===== src/rtl/rv32_pkg.sv =====
// Shared types and constants for the RV32 instruction fetch front end.
//   XLEN          address / instruction width
//   NOP_INSTR     canonical NOP (addi x0, x0, 0) shown on fetch_instr when nothing is valid
//   fetch_entry_t one buffered fetch: instruction word plus its PC
//   fetch_state_e fetch FSM states
package rv32_pkg;

  localparam int unsigned XLEN = 32;
  localparam logic [XLEN-1:0] NOP_INSTR = 32'h0000_0013;

  typedef struct packed {
    logic [XLEN-1:0] instr;
    logic [XLEN-1:0] pc;
  } fetch_entry_t;

  typedef enum logic [0:0] {
    BOOT,
    RUN
  } fetch_state_e;

endpackage


===== src/rtl/sync_fifo.sv =====
// Synchronous in-order FIFO with flush.
// DEPTH must be a power of two >= 2 so the pointers wrap naturally.
// Ports:
//   clk, rst_n   clock / asynchronous active-low reset
//   push, wdata  write request and data
//   pop          read request; rdata always shows the head entry
//   flush        empties the FIFO, overriding push/pop in the same cycle
//   count        number of valid entries (0..DEPTH)
//   full, empty  occupancy flags
module sync_fifo #(
  parameter int unsigned DEPTH = 4,
  parameter int unsigned WIDTH = 64
) (
  input  logic                     clk,
  input  logic                     rst_n,
  input  logic                     push,
  input  logic                     pop,
  input  logic                     flush,
  input  logic [WIDTH-1:0]         wdata,
  output logic [WIDTH-1:0]         rdata,
  output logic [$clog2(DEPTH):0]   count,
  output logic                     full,
  output logic                     empty
);

  localparam int unsigned AW = $clog2(DEPTH);
  localparam int unsigned CW = AW + 1;

  logic [WIDTH-1:0] mem_q [DEPTH];
  logic [AW-1:0]    wr_ptr_q, wr_ptr_d;
  logic [AW-1:0]    rd_ptr_q, rd_ptr_d;
  logic [CW-1:0]    count_q, count_d;
  logic             do_push, do_pop;

  assign full  = (count_q == CW'(DEPTH));
  assign empty = (count_q == '0);
  assign count = count_q;
  assign rdata = mem_q[rd_ptr_q];

  // A push at full is only accepted when the head leaves in the same cycle.
  assign do_pop  = pop && !empty;
  assign do_push = push && (!full || do_pop);

  always_comb begin
    wr_ptr_d = wr_ptr_q;
    rd_ptr_d = rd_ptr_q;
    count_d  = count_q;
    if (flush) begin
      wr_ptr_d = '0;
      rd_ptr_d = '0;
      count_d  = '0;
    end else begin
      if (do_push) wr_ptr_d = wr_ptr_q + AW'(1);
      if (do_pop)  rd_ptr_d = rd_ptr_q + AW'(1);
      if (do_push && !do_pop)      count_d = count_q + CW'(1);
      else if (!do_push && do_pop) count_d = count_q - CW'(1);
    end
  end

  always_ff @(posedge clk or negedge rst_n) begin
    if (!rst_n) begin
      wr_ptr_q <= '0;
      rd_ptr_q <= '0;
      count_q  <= '0;
    end else begin
      wr_ptr_q <= wr_ptr_d;
      rd_ptr_q <= rd_ptr_d;
      count_q  <= count_d;
    end
  end

  // Storage needs no reset; occupancy is tracked by the pointers.
  always_ff @(posedge clk) begin
    if (do_push && !flush) mem_q[wr_ptr_q] <= wdata;
  end

  push_when_full_a : assert property (@(posedge clk) disable iff (!rst_n)
    !(push && full && !pop && !flush));

endmodule


===== src/rtl/instr_prefetch_buffer.sv =====
// Instruction prefetch buffer: sequential word fetches over a req/gnt/rvalid bus, returned words
// queued in order with their PCs and handed to IF/ID through valid/ready. A redirect from EX
// flushes the queue and squashes the responses still in flight.
// Optional feature macro: FETCH_BYPASS_EN -- when the queue is empty and nothing is being
// discarded, a response is presented on fetch_* in its rvalid cycle.
// Ports:
//   clk, rst_n                       clock / asynchronous active-low reset
//   boot_addr                        first PC, sampled in the BOOT cycle
//   redirect_valid, redirect_pc      PC load from EX (bits [1:0] ignored)
//   imem_req/addr/gnt                request channel
//   imem_rvalid/rdata                in-order response channel
//   fetch_valid/ready/instr/pc       handshake towards the core
module instr_prefetch_buffer
  import rv32_pkg::*;
#(
  parameter int unsigned DEPTH = 4
) (
  input  logic            clk,
  input  logic            rst_n,
  input  logic [XLEN-1:0] boot_addr,
  input  logic            redirect_valid,
  input  logic [XLEN-1:0] redirect_pc,
  output logic            imem_req,
  output logic [XLEN-1:0] imem_addr,
  input  logic            imem_gnt,
  input  logic            imem_rvalid,
  input  logic [XLEN-1:0] imem_rdata,
  output logic            fetch_valid,
  input  logic            fetch_ready,
  output logic [XLEN-1:0] fetch_instr,
  output logic [XLEN-1:0] fetch_pc
);

  localparam int unsigned CW = $clog2(DEPTH) + 1;
  localparam logic [CW:0] CreditMax = (CW+1)'(DEPTH);
  localparam logic [XLEN-1:0] AddrMask = ~XLEN'(3);

  fetch_state_e    state_q, state_d;
  logic [XLEN-1:0] fetch_addr_q, fetch_addr_d;
  logic [XLEN-1:0] resp_pc_q, resp_pc_d;
  logic [CW-1:0]   outst_q, outst_d;
  logic [CW-1:0]   discard_q, discard_d;

  fetch_entry_t    fifo_wdata, fifo_rdata;
  logic [CW-1:0]   fifo_count;
  logic            fifo_full, fifo_empty, fifo_push, fifo_pop;

  logic [CW:0]     credit_used;
  logic            imem_accept, rsp_drop, rsp_live, bypass_avail, bypass_take;

  // Every queue slot is pre-reserved by an outstanding request, so the queue never overflows.
  assign credit_used = {1'b0, fifo_count} + {1'b0, outst_q};
  assign imem_req    = (state_q == RUN) && !redirect_valid && (credit_used < CreditMax)
                       && !fifo_full;
  assign imem_addr   = fetch_addr_q;
  assign imem_accept = imem_req && imem_gnt;

  assign rsp_drop = imem_rvalid && (discard_q != '0);
  assign rsp_live = imem_rvalid && (discard_q == '0) && !redirect_valid;

`ifdef FETCH_BYPASS_EN
  assign bypass_avail = fifo_empty && rsp_live;
`else
  assign bypass_avail = 1'b0;
`endif
  assign bypass_take = bypass_avail && fetch_ready;

  assign fifo_push        = rsp_live && !bypass_take;
  assign fifo_pop         = !fifo_empty && fetch_ready && !redirect_valid;
  assign fifo_wdata.instr = imem_rdata;
  assign fifo_wdata.pc    = resp_pc_q;

  sync_fifo #(
    .DEPTH (DEPTH),
    .WIDTH ($bits(fetch_entry_t))
  ) u_fifo (
    .clk   (clk),
    .rst_n (rst_n),
    .push  (fifo_push),
    .pop   (fifo_pop),
    .flush (redirect_valid),
    .wdata (fifo_wdata),
    .rdata (fifo_rdata),
    .count (fifo_count),
    .full  (fifo_full),
    .empty (fifo_empty)
  );

  always_comb begin
    fetch_valid = !fifo_empty;
    fetch_instr = fifo_empty ? NOP_INSTR : fifo_rdata.instr;
    fetch_pc    = fifo_empty ? '0 : fifo_rdata.pc;
    if (bypass_avail) begin
      fetch_valid = 1'b1;
      fetch_instr = imem_rdata;
      fetch_pc    = resp_pc_q;
    end
  end

  always_comb begin
    state_d      = state_q;
    fetch_addr_d = fetch_addr_q;
    resp_pc_d    = resp_pc_q;
    outst_d      = outst_q;
    discard_d    = discard_q;

    if (imem_accept && !imem_rvalid)      outst_d = outst_q + CW'(1);
    else if (!imem_accept && imem_rvalid) outst_d = outst_q - CW'(1);

    if (imem_accept) fetch_addr_d = fetch_addr_q + XLEN'(4);
    if (rsp_drop)    discard_d    = discard_q - CW'(1);
    // resp_pc tracks the PC of the oldest live request still owed a word.
    if (fifo_push || bypass_take) resp_pc_d = resp_pc_q + XLEN'(4);

    if (state_q == BOOT) begin
      state_d      = RUN;
      fetch_addr_d = boot_addr & AddrMask;
      resp_pc_d    = boot_addr & AddrMask;
    end

    // No request goes out during a redirect, so outst_d is exactly the number of stale words.
    if (redirect_valid) begin
      state_d      = RUN;
      fetch_addr_d = redirect_pc & AddrMask;
      resp_pc_d    = redirect_pc & AddrMask;
      discard_d    = outst_d;
    end
  end

  always_ff @(posedge clk or negedge rst_n) begin
    if (!rst_n) begin
      state_q      <= BOOT;
      fetch_addr_q <= '0;
      resp_pc_q    <= '0;
      outst_q      <= '0;
      discard_q    <= '0;
    end else begin
      state_q      <= state_d;
      fetch_addr_q <= fetch_addr_d;
      resp_pc_q    <= resp_pc_d;
      outst_q      <= outst_d;
      discard_q    <= discard_d;
    end
  end

endmodule


===== config.mk =====
export PLATFORM = ihp-sg13g2
export DESIGN_NAME = instr_prefetch_buffer
export DESIGN_NICKNAME = d
export VERILOG_FILES = /design/src/rtl/rv32_pkg.sv /design/src/rtl/sync_fifo.sv /design/src/rtl/instr_prefetch_buffer.sv
export SDC_FILE = /design/constraint.sdc
export NUM_CORES = 1
export LEC_CHECK = 0
export BUFFER_PORTS_ARGS = -buffer_cell sg13g2_buf_2
export CELL_PAD_IN_SITES_DETAIL_PLACEMENT = 1
export CELL_PAD_IN_SITES_GLOBAL_PLACEMENT = 1
export CORE_ASPECT_RATIO = 0.9
export CORE_MARGIN = 30
export CORE_UTILIZATION = 30
export CTS_BUF_LIST = sg13g2_buf_16
export CTS_CLUSTER_SIZE = 8
export DETAILED_ROUTE_END_ITERATION = 16
export HOLD_SLACK_MARGIN = 0.03
export PLACE_DENSITY_LB_ADDON = 0.1
export SLEW_MARGIN = 30
export SYNTH_ARGS = -nofsm -noshare
export SYNTH_HDL_FRONTEND = slang
export SYNTH_SLANG_ARGS = --single-unit
export TNS_END_PERCENT = 5

===== constraint.sdc =====
create_clock -name clk -period 1.8 [get_ports clk]
set_clock_uncertainty 0.15 [all_clocks]
set_input_delay 0.18 -clock clk [delete_from_list [all_inputs] [get_ports clk]]
set_output_delay 0.18 -clock clk [all_outputs]
set_load 0.01 [all_outputs]

===== ihp-sg13g2_excerpts/config.mk =====
# Excerpt of ihp-sg13g2/config.mk
# A value set with ?= is a default, which the design's own settings replace.
export DONT_USE_CELLS += \
sg13g2_lgcp_1 \
sg13g2_sighold \
sg13g2_slgcp_1 \
sg13g2_dfrbp_2
export MIN_ROUTING_LAYER    ?= Metal2
export MAX_ROUTING_LAYER    ?= Metal5

===== ihp-sg13g2_excerpts/tech.lef =====
# Excerpt of ihp-sg13g2/lef/sg13g2_tech.lef
LAYER Metal2
  TYPE ROUTING ;
  DIRECTION VERTICAL ;
  PITCH 0.48 ;
  WIDTH 0.20 ;
END Metal2
LAYER Metal3
  TYPE ROUTING ;
  DIRECTION HORIZONTAL ;
  PITCH 0.42 ;
  WIDTH 0.20 ;
END Metal3
LAYER Metal4
  TYPE ROUTING ;
  DIRECTION VERTICAL ;
  PITCH 0.48 ;
  WIDTH 0.20 ;
END Metal4
LAYER Metal5
  TYPE ROUTING ;
  DIRECTION HORIZONTAL ;
  PITCH 0.42 ;
  WIDTH 0.20 ;
END Metal5
# Excerpt of ihp-sg13g2/lef/sg13g2_stdcell.lef
SITE CoreSite
  CLASS CORE ;
  SIZE 0.48 BY 3.78 ;
END CoreSite

===== ihp-sg13g2_excerpts/setRC.tcl =====
# Excerpt of ihp-sg13g2/setRC.tcl
# kohm/um and pF/um, for estimates until the routed wires are extracted.
set_layer_rc -layer Metal2 -resistance 2.53519E-03 -capacitance 1.69121E-04
set_layer_rc -layer Metal3 -resistance 1.54329E-03 -capacitance 1.82832E-04
set_layer_rc -layer Metal4 -resistance 6.31424E-04 -capacitance 1.66454E-04
set_layer_rc -layer Metal5 -resistance 6.84051E-04 -capacitance 8.57431E-05
set_wire_rc -signal -resistance 2.07259E-03 -capacitance 1.73072E-04
set_wire_rc -clock -resistance 2.48603E-03 -capacitance 1.44812E-04

===== ihp-sg13g2_excerpts/cells.lib =====
/* An excerpt, not the whole library; the values are those that the flow read. Cells: for some kinds
   of gate, the type with the most total area after synthesis of the first run. It also covers part
   of the worst setup path after layout of the first run. Delay tables are given for some arcs of
   that path. Where several tables fit an arc's edges, the slowest sets its delay; tables that set
   no delay on this path are left out. The other tables are samples, cut to their first index
   points. Other cells, attributes and tables are omitted. */
/* ihp-sg13g2/lib/sg13g2_stdcell_typ_1p20V_25C.lib */
library (sg13g2_stdcell_typ_1p20V_25C) {
  delay_model : table_lookup;
  capacitive_load_unit (1,pf);
  leakage_power_unit : "1pW";
  time_unit : "1ns";
  voltage_unit : "1V";
  nom_temperature : 25;
  nom_voltage : 1.2;
  operating_conditions (sg13g2_stdcell_typ_1p20V_25C) {
    process : 1;
    temperature : 25;
    voltage : 1.2;
  }
  lu_table_template (TIMING_DELAY_7x7ds1) {
    variable_1 : input_net_transition;
    variable_2 : total_output_net_capacitance;
  }
  power_lut_template (passive_POWER_7x1ds1) {
    variable_1 : input_transition_time;
  }
  cell (sg13g2_a21oi_1) {
    area : 9.072;
    cell_leakage_power : 114.477;
    pin (Y) {
      direction : "output";
      function : "!((A1*A2)+B1)";
    }
    pin (A1) {
      direction : "input";
      capacitance : 0.00301392;
    }
    pin (A2) {
      direction : "input";
      capacitance : 0.00304949;
    }
    pin (B1) {
      direction : "input";
      capacitance : 0.00287829;
    }
  }
  cell (sg13g2_and2_1) {
    area : 9.072;
    cell_leakage_power : 137.61;
    pin (X) {
      direction : "output";
      function : "(A*B)";
    }
    pin (A) {
      direction : "input";
      capacitance : 0.00254256;
    }
    pin (B) {
      direction : "input";
      capacitance : 0.00253612;
    }
  }
  cell (sg13g2_buf_1) {
    area : 7.2576;
    pin (X) {
      direction : "output";
      function : "A";
      timing () {
        related_pin : "A";
        timing_sense : positive_unate;
        timing_type : combinational;
        cell_fall (TIMING_DELAY_7x7ds1) {
          index_1 ("0.0186, 0.0966, 0.174, 0.3294, 0.6408, 1.263, 2.5074");
          index_2 ("0.001, 0.0234, 0.039, 0.0648, 0.108, 0.18, 0.3");
          values ( \
            "0.0526983, 0.107891, 0.142774, 0.200168, 0.296146, 0.455843, 0.722237", \
            "0.0854813, 0.142136, 0.177085, 0.234525, 0.330515, 0.491617, 0.756459", \
            "0.105421, 0.163464, 0.198522, 0.256115, 0.352066, 0.511884, 0.778005", \
            "0.132725, 0.194589, 0.229552, 0.287209, 0.383192, 0.54323, 0.809102", \
            "0.16867, 0.237272, 0.27227, 0.32979, 0.425438, 0.585066, 0.851331", \
            "0.212305, 0.292907, 0.329177, 0.387075, 0.482603, 0.641712, 0.908017", \
            "0.262584, 0.362418, 0.402889, 0.463657, 0.559591, 0.719389, 0.985341" \
          );
        }
      }
    }
    pin (A) {
      direction : "input";
      capacitance : 0.00226339;
    }
  }
  cell (sg13g2_dfrbpq_1) {
    area : 48.9888;
    cell_leakage_power : 510.516;
    pin (Q) {
      direction : "output";
      function : "IQ";
    }
    pin (CLK) {
      direction : "input";
      capacitance : 0.00276968;
      internal_power () {
        rise_power (passive_POWER_7x1ds1) {
          index_1 ("0.0186, 0.0966, 0.174");
          values ( \
            "0.0110468, 0.0106605, 0.0106869" \
          );
        }
      }
    }
    pin (D) {
      direction : "input";
      capacitance : 0.00141962;
    }
    pin (RESET_B) {
      direction : "input";
      capacitance : 0.00508666;
    }
    ff (IQ,IQN) {
      clear : "RESET_B'";
      clocked_on : "CLK";
      next_state : "D";
    }
  }
  cell (sg13g2_mux2_1) {
    area : 18.144;
    cell_leakage_power : 246.339;
    pin (X) {
      direction : "output";
      function : "(!S*A0)+(S*A1)";
    }
    pin (A0) {
      direction : "input";
      capacitance : 0.00278055;
    }
    pin (A1) {
      direction : "input";
      capacitance : 0.00288461;
    }
    pin (S) {
      direction : "input";
      capacitance : 0.00505031;
    }
  }
  cell (sg13g2_o21ai_1) {
    area : 9.072;
    cell_leakage_power : 126.64;
    pin (Y) {
      direction : "output";
      function : "!((A1+A2)*B1)";
      timing () {
        related_pin : "A2";
        timing_sense : negative_unate;
        timing_type : combinational;
        cell_fall (TIMING_DELAY_7x7ds1) {
          index_1 ("0.0186, 0.0966, 0.174, 0.3294, 0.6408, 1.263, 2.5074");
          index_2 ("0.001, 0.0234, 0.039, 0.0648, 0.108, 0.18, 0.3");
          values ( \
            "0.0393224, 0.133673, 0.19786, 0.304057, 0.481726, 0.777599, 1.27088", \
            "0.0625656, 0.168741, 0.233757, 0.340186, 0.518086, 0.81456, 1.30742", \
            "0.0752713, 0.197652, 0.26575, 0.373535, 0.551716, 0.848064, 1.34173", \
            "0.0903018, 0.244209, 0.320506, 0.435625, 0.617644, 0.914489, 1.40805", \
            "0.105905, 0.314431, 0.408094, 0.540585, 0.739224, 1.04678, 1.54334", \
            "0.119384, 0.412472, 0.536391, 0.703169, 0.938571, 1.28172, 1.80436", \
            "0.127418, 0.532428, 0.707497, 0.935265, 1.23622, 1.65535, 2.25106" \
          );
        }
      }
    }
    pin (A1) {
      direction : "input";
      capacitance : 0.00337155;
    }
    pin (A2) {
      direction : "input";
      capacitance : 0.0033406;
    }
    pin (B1) {
      direction : "input";
      capacitance : 0.00320963;
    }
  }
  cell (sg13g2_xnor2_1) {
    area : 14.5152;
    pin (Y) {
      direction : "output";
      function : "!(A^B)";
      timing () {
        related_pin : "B";
        timing_sense : positive_unate;
        timing_type : combinational;
        when : "A";
        cell_rise (TIMING_DELAY_7x7ds1) {
          index_1 ("0.0186, 0.0966, 0.174, 0.3294, 0.6408, 1.263, 2.5074");
          index_2 ("0.001, 0.0234, 0.039, 0.0648, 0.108, 0.18, 0.3");
          values ( \
            "0.0680719, 0.134896, 0.177704, 0.248856, 0.36832, 0.567506, 0.899342", \
            "0.100331, 0.168662, 0.211868, 0.283028, 0.402285, 0.601294, 0.933372", \
            "0.121679, 0.190904, 0.234317, 0.305513, 0.424818, 0.623668, 0.955764", \
            "0.151833, 0.223555, 0.266759, 0.337825, 0.457747, 0.656362, 0.988317", \
            "0.193827, 0.272249, 0.315637, 0.386263, 0.505466, 0.704191, 1.03646", \
            "0.248798, 0.339586, 0.384086, 0.45566, 0.573466, 0.77121, 1.1025", \
            "0.320612, 0.432492, 0.480335, 0.552726, 0.672576, 0.87284, 1.20327" \
          );
        }
      }
    }
    pin (A) {
      direction : "input";
      capacitance : 0.00562179;
    }
    pin (B) {
      direction : "input";
      capacitance : 0.00508831;
    }
  }
}

# Word level (Yosys, flattened, before mapping)
# Memory sizes are Yosys's and may differ from the RTL's.
# Cells that the tools add are included.
# op_classes
n_shift	0
div_mod_pow	0
order_cmp	1
eq_ne	3
n_reduce_logical	31
muxes	21
addsub	10
n_bitwise	0
mul	0
# ops
operator	count
two-way mux 32 bit	8
adder 32 x 3 -> 32 bit, second input constant	2
two-way mux 3 bit	7
logical AND 1 bit	16
subtractor 3 x 1 -> 3 bit, second input constant	3
two-way mux 2 bit	4
zero test 1 bit	7
adder 3 x 1 -> 3 bit, second input constant	2
zero test 3 bit	2
!= test 3 x 2 -> 1 bit, second input constant	2
nonzero test 2 bit	3
nonzero test 3 bit	2
adder 2 x 1 -> 2 bit, second input constant	2
adder 3 x 3 -> 4 bit	1
less-than comparator 4 x 3 -> 1 bit, second input constant	1
equality test 3 bit, second input constant	1
two-way mux 1 bit	2
logical OR 1 bit	1
# word_totals
register_bits	78
mem_bits_rw	256
wordCells	75
out_inout_bits	98
rom_bits	0
latch_bits	0
mem_count	1
# memory_table
memory	words	word_bits	rd	rd_clocked_by_memory_dff	write_ports	line	text
u_fifo.mem_q	4	64	1	0	1	sync_fifo.sv:29	logic [WIDTH-1:0] mem_q [DEPTH];

# Depth between registers and ports, before layout
# Gate-level depths: netlist of the first run.
# logic_depth
depth_word	12
depth_mapped	9

# Hierarchy
# Synthesis of the first run repeated with hierarchy kept, for this count alone.
# hier_totals
hier_cells	1344
hier_area_um2	30413.2
# modules_own_cells
module	instances	seq_area_each_um2	area_each_um2	cells_per_inst
sync_fifo	1	12884.1	21408.1	683
instr_prefetch_buffer	1	3282.2	9005.1	661

# Least setup slack after synthesis of the first run
# OpenSTA, ideal clock, no wires.
# synth_path
path_type	reg2reg
from	register resp_pc_q[17]
to	register resp_pc_q[28]
stages_incl_launch_ff	10
required_time_ns	1.528
t_arrival_ns	1.250
path_slack_ns	0.279
setup_ns	0.122
cell_sequence	dfrbpq_1 -> buf_8 -> nand4_1 -> buf_4 -> or4_1 -> buf_4 -> or4_1 -> buf_4 -> or4_1 -> nand3_1
# synth_between
elab_chain_cells	4
# synth_rtl
element	line	text
from (decl)	instr_prefetch_buffer.sv:40	logic [XLEN-1:0] resp_pc_q, resp_pc_d;
from (signal assigned)	instr_prefetch_buffer.sv:140	resp_pc_q <= resp_pc_d;
adder 32 x 3 -> 32 bit	instr_prefetch_buffer.sv:113	if (fifo_push || bypass_take) resp_pc_d = resp_pc_q + XLEN'(4);
two-way mux 32 bit	instr_prefetch_buffer.sv:113	
two-way mux 32 bit	instr_prefetch_buffer.sv:115	if (state_q == BOOT) begin
two-way mux 32 bit	instr_prefetch_buffer.sv:122	if (redirect_valid) begin
# Every way passes these cells. The select of a mux whose other input is x is not followed.
# A chain may end at the register's enable or synchronous reset.

# Worst setup path in the final report of the first run
# layout_path
from	register outst_q[1]
to	register fetch_addr_q[2] (netlist: imem_addr[2])
# layout_between
elab_chain_cells	6
# layout_rtl
element	line	text
from (decl)	instr_prefetch_buffer.sv:41	logic [CW-1:0] outst_q, outst_d;
from (signal assigned)	instr_prefetch_buffer.sv:141	outst_q <= outst_d;
adder 3 x 3 -> 4 bit	instr_prefetch_buffer.sv:52	assign credit_used = {1'b0, fifo_count} + {1'b0, outst_q};
less-than comparator 4 x 3 -> 1 bit	instr_prefetch_buffer.sv:53	assign imem_req = (state_q == RUN) && !redirect_valid && (credit_used < CreditMax)
logical AND 1 bit	instr_prefetch_buffer.sv:53	
logical AND 1 bit	instr_prefetch_buffer.sv:54	&& !fifo_full;
logical AND 1 bit	instr_prefetch_buffer.sv:56	assign imem_accept = imem_req && imem_gnt;
!= test 3 x 2 -> 1 bit (no line)	n/a	
to (signal assigned)	instr_prefetch_buffer.sv:139	fetch_addr_q <= fetch_addr_d;
to (decl)	instr_prefetch_buffer.sv:39	logic [XLEN-1:0] fetch_addr_q, fetch_addr_d;
# Every way passes these cells.

# The excerpt's cells in the synthesized netlist of the first run
# synth_cells_by_type
cell	count	area_um2
dfrbpq_1	322	15774.4
mux2_1	249	4517.9
o21ai_1	77	698.5
and2_1	72	653.2
a21oi_1	61	553.4
buf_1	67	486.3
xnor2_1	8	116.1
types not in the excerpt (29)	445	6296.3
total	1301	29096.1

# Cell delays on the worst setup path of the routed design of the first run
# With extracted wires. A load is pins plus wire; the timer also models wire resistance, so a delay can differ from the table's value at that load.
# layout_launch
path_type	reg2reg
launch_clock_arrival_ns	0.2810
# layout_arcs
cell	pins	edge_in_out	wire_delay_in_ns	input_transition_ns	fanout	load_pF	arc_delay_ns
dfrbpq_1	CLK->Q	rise->fall	0.0000	0.0259	8	0.0383	0.2452
a22oi_1	A1->Y	fall->rise	0.0006	0.1224	3	0.0170	0.1875
o21ai_1	A1->Y	rise->fall	0.0003	0.1749	2	0.0078	0.1256
buf_1	A->X	fall->fall	0.0000	0.0788	4	0.0194	0.1242
nor3_2	B->Y	fall->rise	0.0001	0.0689	3	0.0187	0.1606
xnor2_1	B->Y	rise->rise	0.0002	0.1515	1	0.0054	0.1289
o21ai_1	A2->Y	rise->fall	0.0001	0.0926	1	0.0028	0.0696
dlygate4sd3_1	A->X	fall->fall	0.0000	0.0526	1	0.0031	0.3851
# layout_capture
t_arrival_ns	1.7091
required_time_ns	1.8131
path_slack_ns	0.1040

==> out/qor.yml, run 1 <==
syn_inst: 1301
drv_fanout: 0
cts_sinks: 322
critPathKind: "flop to flop"
reg2reg_from: "outst_q[1]"
clockBufferDepth: 3
r2r_end: "imem_addr[2]"
drc: 0
required_ns: 1.81
crit_path_end_kind: "flop"
period_share_pct: 94.23
core-area_sq_um: 96660
fin_cells: 1929
metal4WireLength_um: 225
nets: 2025
antenna_found_initial: 0
worstPathMaxFanout: 8
synthTopCellsByCount: "dfrbpq_1, mux2_1, o21ai_1, and2_1, buf_1"
leakage_nw: 3843
gr-usage-all-layers_pct: 6.334
grt_first_pass_wirelength_mm: 100.2
reg2reg_setup_slack_ns: 0.10
slew_viol_final: 0
path_cells: "a22oi_1 > o21ai_1 > buf_1 > nor3_2 > xnor2_1 > o21ai_1 > dlygate4sd3_1"
port_buffers: 191
first_pass_iters: 4
htreeDepth: 3
start_util_pct: 30.10
grt_overflow: 0
drive_gt1_share_pct: 17.52
vias: 11420
setup_viol: 0
seq_area_frac_synth_pct: 54.21
cts_setup_buffers: 0
design_area_sq_um: 36770
place.gp.congestion: 0.5449
p_per_area_nw_per_um2: 599.3
ys_ff_latch: 322
routed_via_density: 5.922
irDropWorstVdd_mv: 6.623
drtIter0Drc: 282
rows: 78
wl_mm: 67.73
crit_arrival_ns: 1.71
fmax_ghz: 0.5896
die_h_um: 355.5
synth_top_cell_by_area: "dfrbpq_1"
status: "finished, final reports clean"
cts_tree: "built"
r2r_cells: 7
cap_violations: 0
path_depth: 7
rsz0062_at_grt: "yes"
hold_viol: 0
cp_common_cell: "o21ai_1"
slowest_stage: "dlygate4sd3_1"
crit_path_start_kind: "flop"
route.metal3.wl_mm: 33.06
wl_per_cell_um: 35.11
hpwl_mm: 52.58
wl_metal2_mm: 34.44
setup.worst_path.end: "imem_addr[2]"
clk_latency_ns: 0.28
diodes: 0
antenna_left: 0
startpoint: "outst_q[1]"
clk_pin_slew_ns: 0.03
syn_area_sq_um: 29100
grt_pass1_vias: 13080
grt_max_degree: 9
worst_pin_slew_ns: 0.3804
crit_buf_inv: 2
nWellTaps: 0
synth.avg_cell_area_sq_um: 22.37
slew_headroom_pct: 84.83
synthToLayoutAreaGrowth_pct: 26.37
dieArea_sq_um: 138000
synth_cell_types: 36
ys.flop_type: "dfrbpq_1"
crit_family: "buffers and inverters"
die-width_um: 388.3
cts_made_buffers: 50
worstHoldPathType: "input pin to flop"
ys_top_cells_by_area: "dfrbpq_1, mux2_1, mux4_1"
root_buffer: "buf_16"
placed_cell_area_sq_um: 33210
synth_most_common_cell: "dfrbpq_1"
ios: 200
yosys_warnings: 1
dp.cells: 1818
period_needed_ns: 1.696
cp_slowest_stage_delay_ns: 0.39
hold_start: "boot_addr[11]"
yosysTopAreaCellShare_pct: 54.21
## metrics by stage
| stage | worst slack (ns) | hold WS [ns] | utilization, % | power [mW] | setup TNS (ns) |
|---|---|---|---|---|---|
| 6_report | 0.1039 | 0.08251 | 38.04 | 22.04 | 0 |
| 3_5_place_dp | -0.009538 | 0.1507 | 34.36 | 15.11 | -0.02100 |
| 5_1_grt | -0.01912 | 0.03330 | 38.04 | 22.85 | -0.04131 |
| 3_3_place_gp | 0.01264 | 0.1529 | 34.36 | 15.05 | 0 |
| 4_1_cts | 0.0001290 | 0.03169 | 38.00 | 22.25 | 0 |
| 2_1_floorplan | 0.2787 | 0.1270 | - | 14.13 | 0 |
## repair_timing
item / in CTS / in global routing
hold buffers: 53 / 0
endpoints found under the setup margin: 33 / 57
pin swaps: 0 / 2
endpoints found under the hold margin: 148 / 0
gates resized for setup: 5 / 9
## worst min-delay path, cell delays in order
cell	delay, ns
buf_2	0.05
a22oi_1	0.06
buf_4	0.10
a21oi_1	0.06
## power by group
part,switching (mW),internal [mW]
sequential,0.551,11.6
combinational,1.18,1.70
clock,2.30,4.68
## layout make-up
cell class / instances / area [sq um]
sequential: 322 / 15780
multi-input combinational: 815 / 11790
clock buffer: 58 / 2631
tie: 253 / 1836
fill: 6390 / 59890
timing repair buffer: 452 / 4576
inverter: 29 / 157.9
## cell usage in the layout (no fill, tap or decap), drive strengths merged, types with 5 or more instances in the layout
cell type and instances:
buf 457, dfrbpq 322, mux2 249, tiehi 249
o21ai 77, and2 72, mux4 62, a21oi 61
dlygate4sd3 53, nand2 51, a22oi 38, nor2 30
inv 29, nand3 27, nor3 26, nand4 17
or2 13, or4 13, nor4 12, nand2b 11
a21o 10, a221oi 9, xnor2 8, and4 8
nor2b 7, and3 5
## per-layer routing
layer / GRT usage (%) / vias up / share of wire (%)
Metal1: - / 6038 / -
Metal2: 14.25 / 5321 / 51
Metal3: 11.31 / 65 / 49
Metal5: 0 / - / 0
Metal4: 0 / 0 / 0.33
## how the worst min path moves through the flow
stage / endpoint / slack, ns / cells past startpoint
5_1_grt: resp_pc_q[31] / 0.03 / 3
2_1_floorplan: discard_q[0] / 0.13 / 0
6_report: imem_addr[11] / 0.08 / 4
3_3_place_gp: imem_addr[5] / 0.15 / 2
3_5_place_dp: imem_addr[17] / 0.15 / 2
4_1_cts: imem_addr[11] / 0.03 / 4
## sequential cells by signal, summed over array words and instances, names as in the netlist, 2 cells and up
name	flops
discard_q	3
u_fifo.mem_q	248
outst_q	3
u_fifo.wr_ptr_q	2
resp_pc_q	30
u_fifo.count	3
imem_addr	30
u_fifo.rd_ptr_q	2
## kinds of logic after synthesis
group / synth area share [%]
multiplexers: 23.65
buffers and inverters: 5.288
XOR/XNOR: 0.4989
AO/OA/AOI/OAI: 6.605
flip-flops: 54.21
AND/OR/NAND/NOR: 9.697
other: 0.04989
(Power assumes the default switching activity.)
==> run 2, diff against run 1 <==
- CELL_PAD_IN_SITES_DETAIL_PLACEMENT: 1 -> 0
- CELL_PAD_IN_SITES_GLOBAL_PLACEMENT: 1 -> 2
==> run 2 against run 1 <==
Compared with the run above:
- global-route usage down 0.10 points
- power down 0.18%
- core utilization down 0.22 points
- cell count down 1.3%
- non-clock buffer count down 25
- hold slack worse by 0.0053 ns
- critical path depth up 1
- die area unchanged
- combinational power down 2%
- sequential share of layout area up 0.25 points
- critical endpoint is now u_fifo.mem_q[0][42]
- largest cell class unchanged
- largest power group unchanged
==> out/qor.yml, run 2 (synthesized netlist as in run 1, its figures left out) <==
place.gp.congestion: 0.5361
cts_setup_buffers: 0
required_ns: 1.81
antenna_found_initial: 0
leakage_nw: 3995
status: "finished, final reports clean"
clockBufferDepth: 3
vias: 11320
irDropWorstVdd_mv: 17.18
regMostFlops: "u_fifo.mem_q"
p_per_area_nw_per_um2: 601.8
setup_viol: 0
dp.cells: 1799
cts_sinks: 322
grt_first_pass_wirelength_mm: 97.54
largest_reg_flops: 248
crit_family: "buffers and inverters"
port_buffers: 191
htreeDepth: 3
clk_pin_slew_ns: 0.03
crit_arrival_ns: 1.70
synthToLayoutAreaGrowth_pct: 25.63
r2r_cells: 7
nWellTaps: 0
worstPathMaxFanout: 8
drive_gt1_share_pct: 17.33
path_cells: "dlygate4sd3_1 > buf_2 > nor3_1 > nand2b_2 > nor4_1 > buf_4 > buf_1 > mux2_1"
gr-usage-all-layers_pct: 6.229
place_ws_ns: -0.02470
crit_path_end_kind: "flop"
slowest_stage: "dlygate4sd3_1"
reg2reg_from: "discard_q[1]"
die-width_um: 388.3
start_util_pct: 30.10
cap_violations: 0
critPathKind: "input pin to flop"
cts_tree: "built"
worst_slack_ns: 0.1140
crit_buf_inv: 4
first_pass_iters: 4
worstHoldPathCells: 3
startpoint: "fetch_ready"
diodes: 0
hold_viol: 0
layout_common_cells: "dfrbpq_1, mux2_1, tiehi"
placed_cell_area_sq_um: 33120
wl_per_cell_um: 34.80
rows: 78
grt_max_degree: 9
wl_mm: 66.27
hold_start: "redirect_pc[23]"
drv_fanout: 0
whs_ns: 0.07722
period_share_pct: 93.67
slew_viol_final: 0
grt_pass1_vias: 12650
path_depth: 8
die_h_um: 355.5
routed_via_density: 5.943
fin_cells: 1904
tns_ns: 0
fmax_ghz: 0.5931
core-area_sq_um: 96660
ios: 200
dieArea_sq_um: 138000
period_needed_ns: 1.686
slew_headroom_pct: 85.42
nets: 2000
cts_made_buffers: 50
rsz0062_at_grt: "yes"
hpwl_mm: 52.03
worstHoldPathType: "input pin to flop"
drtIter0Drc: 337
clk_latency_ns: 0.28
utilization_pct: 37.82
root_buffer: "buf_16"
crit_path_start_kind: "input pin"
layout.cells.most_common: "dfrbpq_1"
grt_overflow: 0
design_area_sq_um: 36550
cp_slowest_stage_delay_ns: 0.36
antenna_left: 0
drc: 0
finalPower_mw: 22.00
worst_pin_slew_ns: 0.3656
run 2: changes by cell type in the layout (fill, tap and decap cells not counted), sizes merged:
cell / previous run / this run
buf: 457 / 438
dlygate4sd3: 53 / 47
run 2: final cells by class:
cell class              count  area [sq um]
fillers                  5954         60110
flip-flops and latches    322         15780
multi-input cells         815         11800
repair buffers            427          4347
clock buffers              58          2631
tie cells                 253          1836
inverters                  29         163.3
run 2: final timing paths:
check	end	slack (ns)
max	u_fifo.mem_q[0][42]	0.11
min	imem_addr[23]	0.08
max reg2reg	resp_pc_q[2]	0.13
min reg2reg	u_fifo.mem_q[0][12]	0.16
max in group asynchronous	resp_pc_q[10]	0.58
min in group asynchronous	imem_addr[30]	0.35
run 2: tightest hold or removal path, stage by stage:
cell,delay [ns]
buf_2,0.05
a22oi_1,0.14
o21ai_1,0.07
run 2: layer usage:
layer	track usage (%)	wire [um]	part of all wire, %
Metal4	0	441	0.67
Metal2	13.83	33230	50
Metal5	0	0	0
Metal3	11.28	32600	49
run 2: report_power, final:
part	switching [mW]	internal [mW]
combinational	1.14	1.68
clock	2.32	4.68
sequential	0.543	11.6
total	4.01	18.0
run 2: repair_timing:
item,CTS,global route
hold buffers,47,0
hold endpoints to repair,143,0
endpoints found under the setup margin,60,35
resized for setup,5,4
==> run 3, diff against run 2 <==
- CORE_UTILIZATION: 30 -> 42
==> run 3 against run 2 <==
Compared with the run above:
- core utilization increased by 16 points
- largest cell class unchanged
- global-route usage increased by 1.3 points
- routed wire length is 7.1% lower
==> out/qor.yml, run 3 (synthesized netlist as in run 1, its figures left out) <==
status: "finished, final reports clean"
reg2reg_setup_slack_ns: 0.17
wl_mm: 61.56
first_pass_iters: 4
tns_ns: 0
gr-usage-all-layers_pct: 7.575
ios: 200
metal4WireLength_um: 366
drive_gt1_share_pct: 17.33
grt_max_degree: 9
hold_viol: 0
startpoint: "redirect_valid"
regMostFlops: "u_fifo.mem_q"
antenna_found_initial: 0
drtIter0Drc: 425
dieArea_sq_um: 104500
place_ws_ns: 0.1009
period_share_pct: 98.14
drc: 0
critPathKind: "input pin to flop"
rows: 65
diodes: 0
period_needed_ns: 1.766
seqPwrFrac_pct: 55.7
required_ns: 1.79
crit_path_start_kind: "input pin"
route.metal3.wl_mm: 28.99
fmax_ghz: 0.5661
sw_frac_of_total_pct: 17.90
hpwl_mm: 48.31
setup.worst_path.end: "resp_pc_q[9]"
nets: 2000
irDropWorstVdd_mv: 12.42
vias: 11250
worst_slack_ns: 0.03351
wl_metal2_mm: 32.20
htreeDepth: 3
slew_viol_final: 0
pwr-share-comb_pct: 12.7
worst_pin_slew_ns: 0.3451
slew_headroom_pct: 86.24
wl_per_cell_um: 32.33
routed_via_density: 5.907
crit_arrival_ns: 1.76
largest_reg_flops: 248
synthToLayoutAreaGrowth_pct: 25.23
nWellTaps: 0
clockBufferDepth: 3
switching_power_mw: 3.917
die-width_um: 337.5
r2r_cells: 6
drv_fanout: 0
r2r_end: "imem_addr[21]"
design_area_sq_um: 36440
die_h_um: 309.7
start_util_pct: 42.76
clk_pin_slew_ns: 0.02
clk_latency_ns: 0.28
finalPower_mw: 21.88
p_int_mw: 17.96
worstPathMaxFanout: 8
worstHoldPathType: "input pin to flop"
setup_viol: 0
antenna_left: 0
cap_violations: 0
grt_first_pass_wirelength_mm: 92.87
crit_path_end_kind: "flop"
cts_made_buffers: 50
clock_power_share_pct: 31.6
grt_overflow: 0
leakage_nw: 2236
grt_pass1_vias: 12560
placed_cell_area_sq_um: 32940
reg2reg_from: "imem_addr[3]"
layout.cells.most_common: "dfrbpq_1"
layout_common_cells: "dfrbpq_1, mux2_1, tiehi"
root_buffer: "buf_16"
final.fill_count: 3592
port_buffers: 191
cts_tree: "built"
cts_sinks: 322
place.gp.congestion: 0.5327
p_per_area_nw_per_um2: 600.5
core-area_sq_um: 68050
==> run 3: changes by cell type in the layout (fill, tap and decap cells not counted), sizes merged <==
cell | previous run | this run
dlygate4sd3 | 47 | 49
buf | 438 | 436
==> run 3: worst min path at each step <==
| stage | slack (ns) | from | cells past startpoint | end |
|---|---|---|---|---|
| floorplan | 0.13 | rst_n | 0 | discard_q[0] |
| detailed placement | 0.16 | u_fifo.mem_q[0][63] | 1 | u_fifo.mem_q[0][63] |
| CTS | 0.03 | fetch_ready | 4 | u_fifo.rd_ptr_q[0] |
| global placement | 0.16 | imem_addr[17] | 2 | imem_addr[17] |
| finish | 0.07 | fetch_ready | 4 | u_fifo.rd_ptr_q[0] |
| global route | 0.04 | boot_addr[31] | 3 | resp_pc_q[31] |
==> run 3: what timing repair did <==
item | 4_1_cts | 5_1_grt
pin swaps | 0 | 1
gates resized for setup | 3 | 12
hold buffers | 49 | 0
endpoints found under the setup margin | 46 | 48
hold endpoints to repair | 142 | 0
setup buffers | 0 | 1
==> run 3: per-layer routing <==
metal	track usage, %	part of all wire (%)
Metal5	0	0
Metal4	0	0.59
Metal3	13.17	47
Metal2	17.47	52
==> run 3: worst max-delay path: stages <==
cell,delay [ns]
dlygate4sd3_1,0.37
buf_2,0.13
nor2_1,0.07
buf_2,0.18
buf_1,0.19
a22oi_1,0.13
dlygate4sd3_1,0.43
a22oi_1,0.07
==> run 3: final cells by class <==
type	instances	area, sq um	area share, %
Inverter	29	157.9	0.4332
Sequential cell	322	15780	43.30
Tie cell	253	1836	5.039
Timing Repair Buffer	427	4242	11.64
Multi-Input combinational cell	815	11800	32.37
Clock buffer	58	2631	7.220
==> run 3: per-stage QoR <==
stage | instances | hold WS, ns | util, %
5_1_grt | 1904 | 0.04187 | 53.55
6_report | 1904 | 0.07029 | 53.55
3_5_place_dp | 1796 | 0.1592 | 48.41
4_1_cts | 1903 | 0.03280 | 53.47
2_1_floorplan | 1552 | 0.1270 | -
3_3_place_gp | 1796 | 0.1559 | 48.41
==> run 3: power by group through the flow <==
stage	combinational, mW	clock (mW)	sequential (mW)
floorplan	2.09	0	12.0
global placement	2.68	0	12.2
detailed placement	2.71	0	12.3
CTS	2.81	7.00	12.2
global route	3.05	7.24	12.3
finish	2.78	6.92	12.2
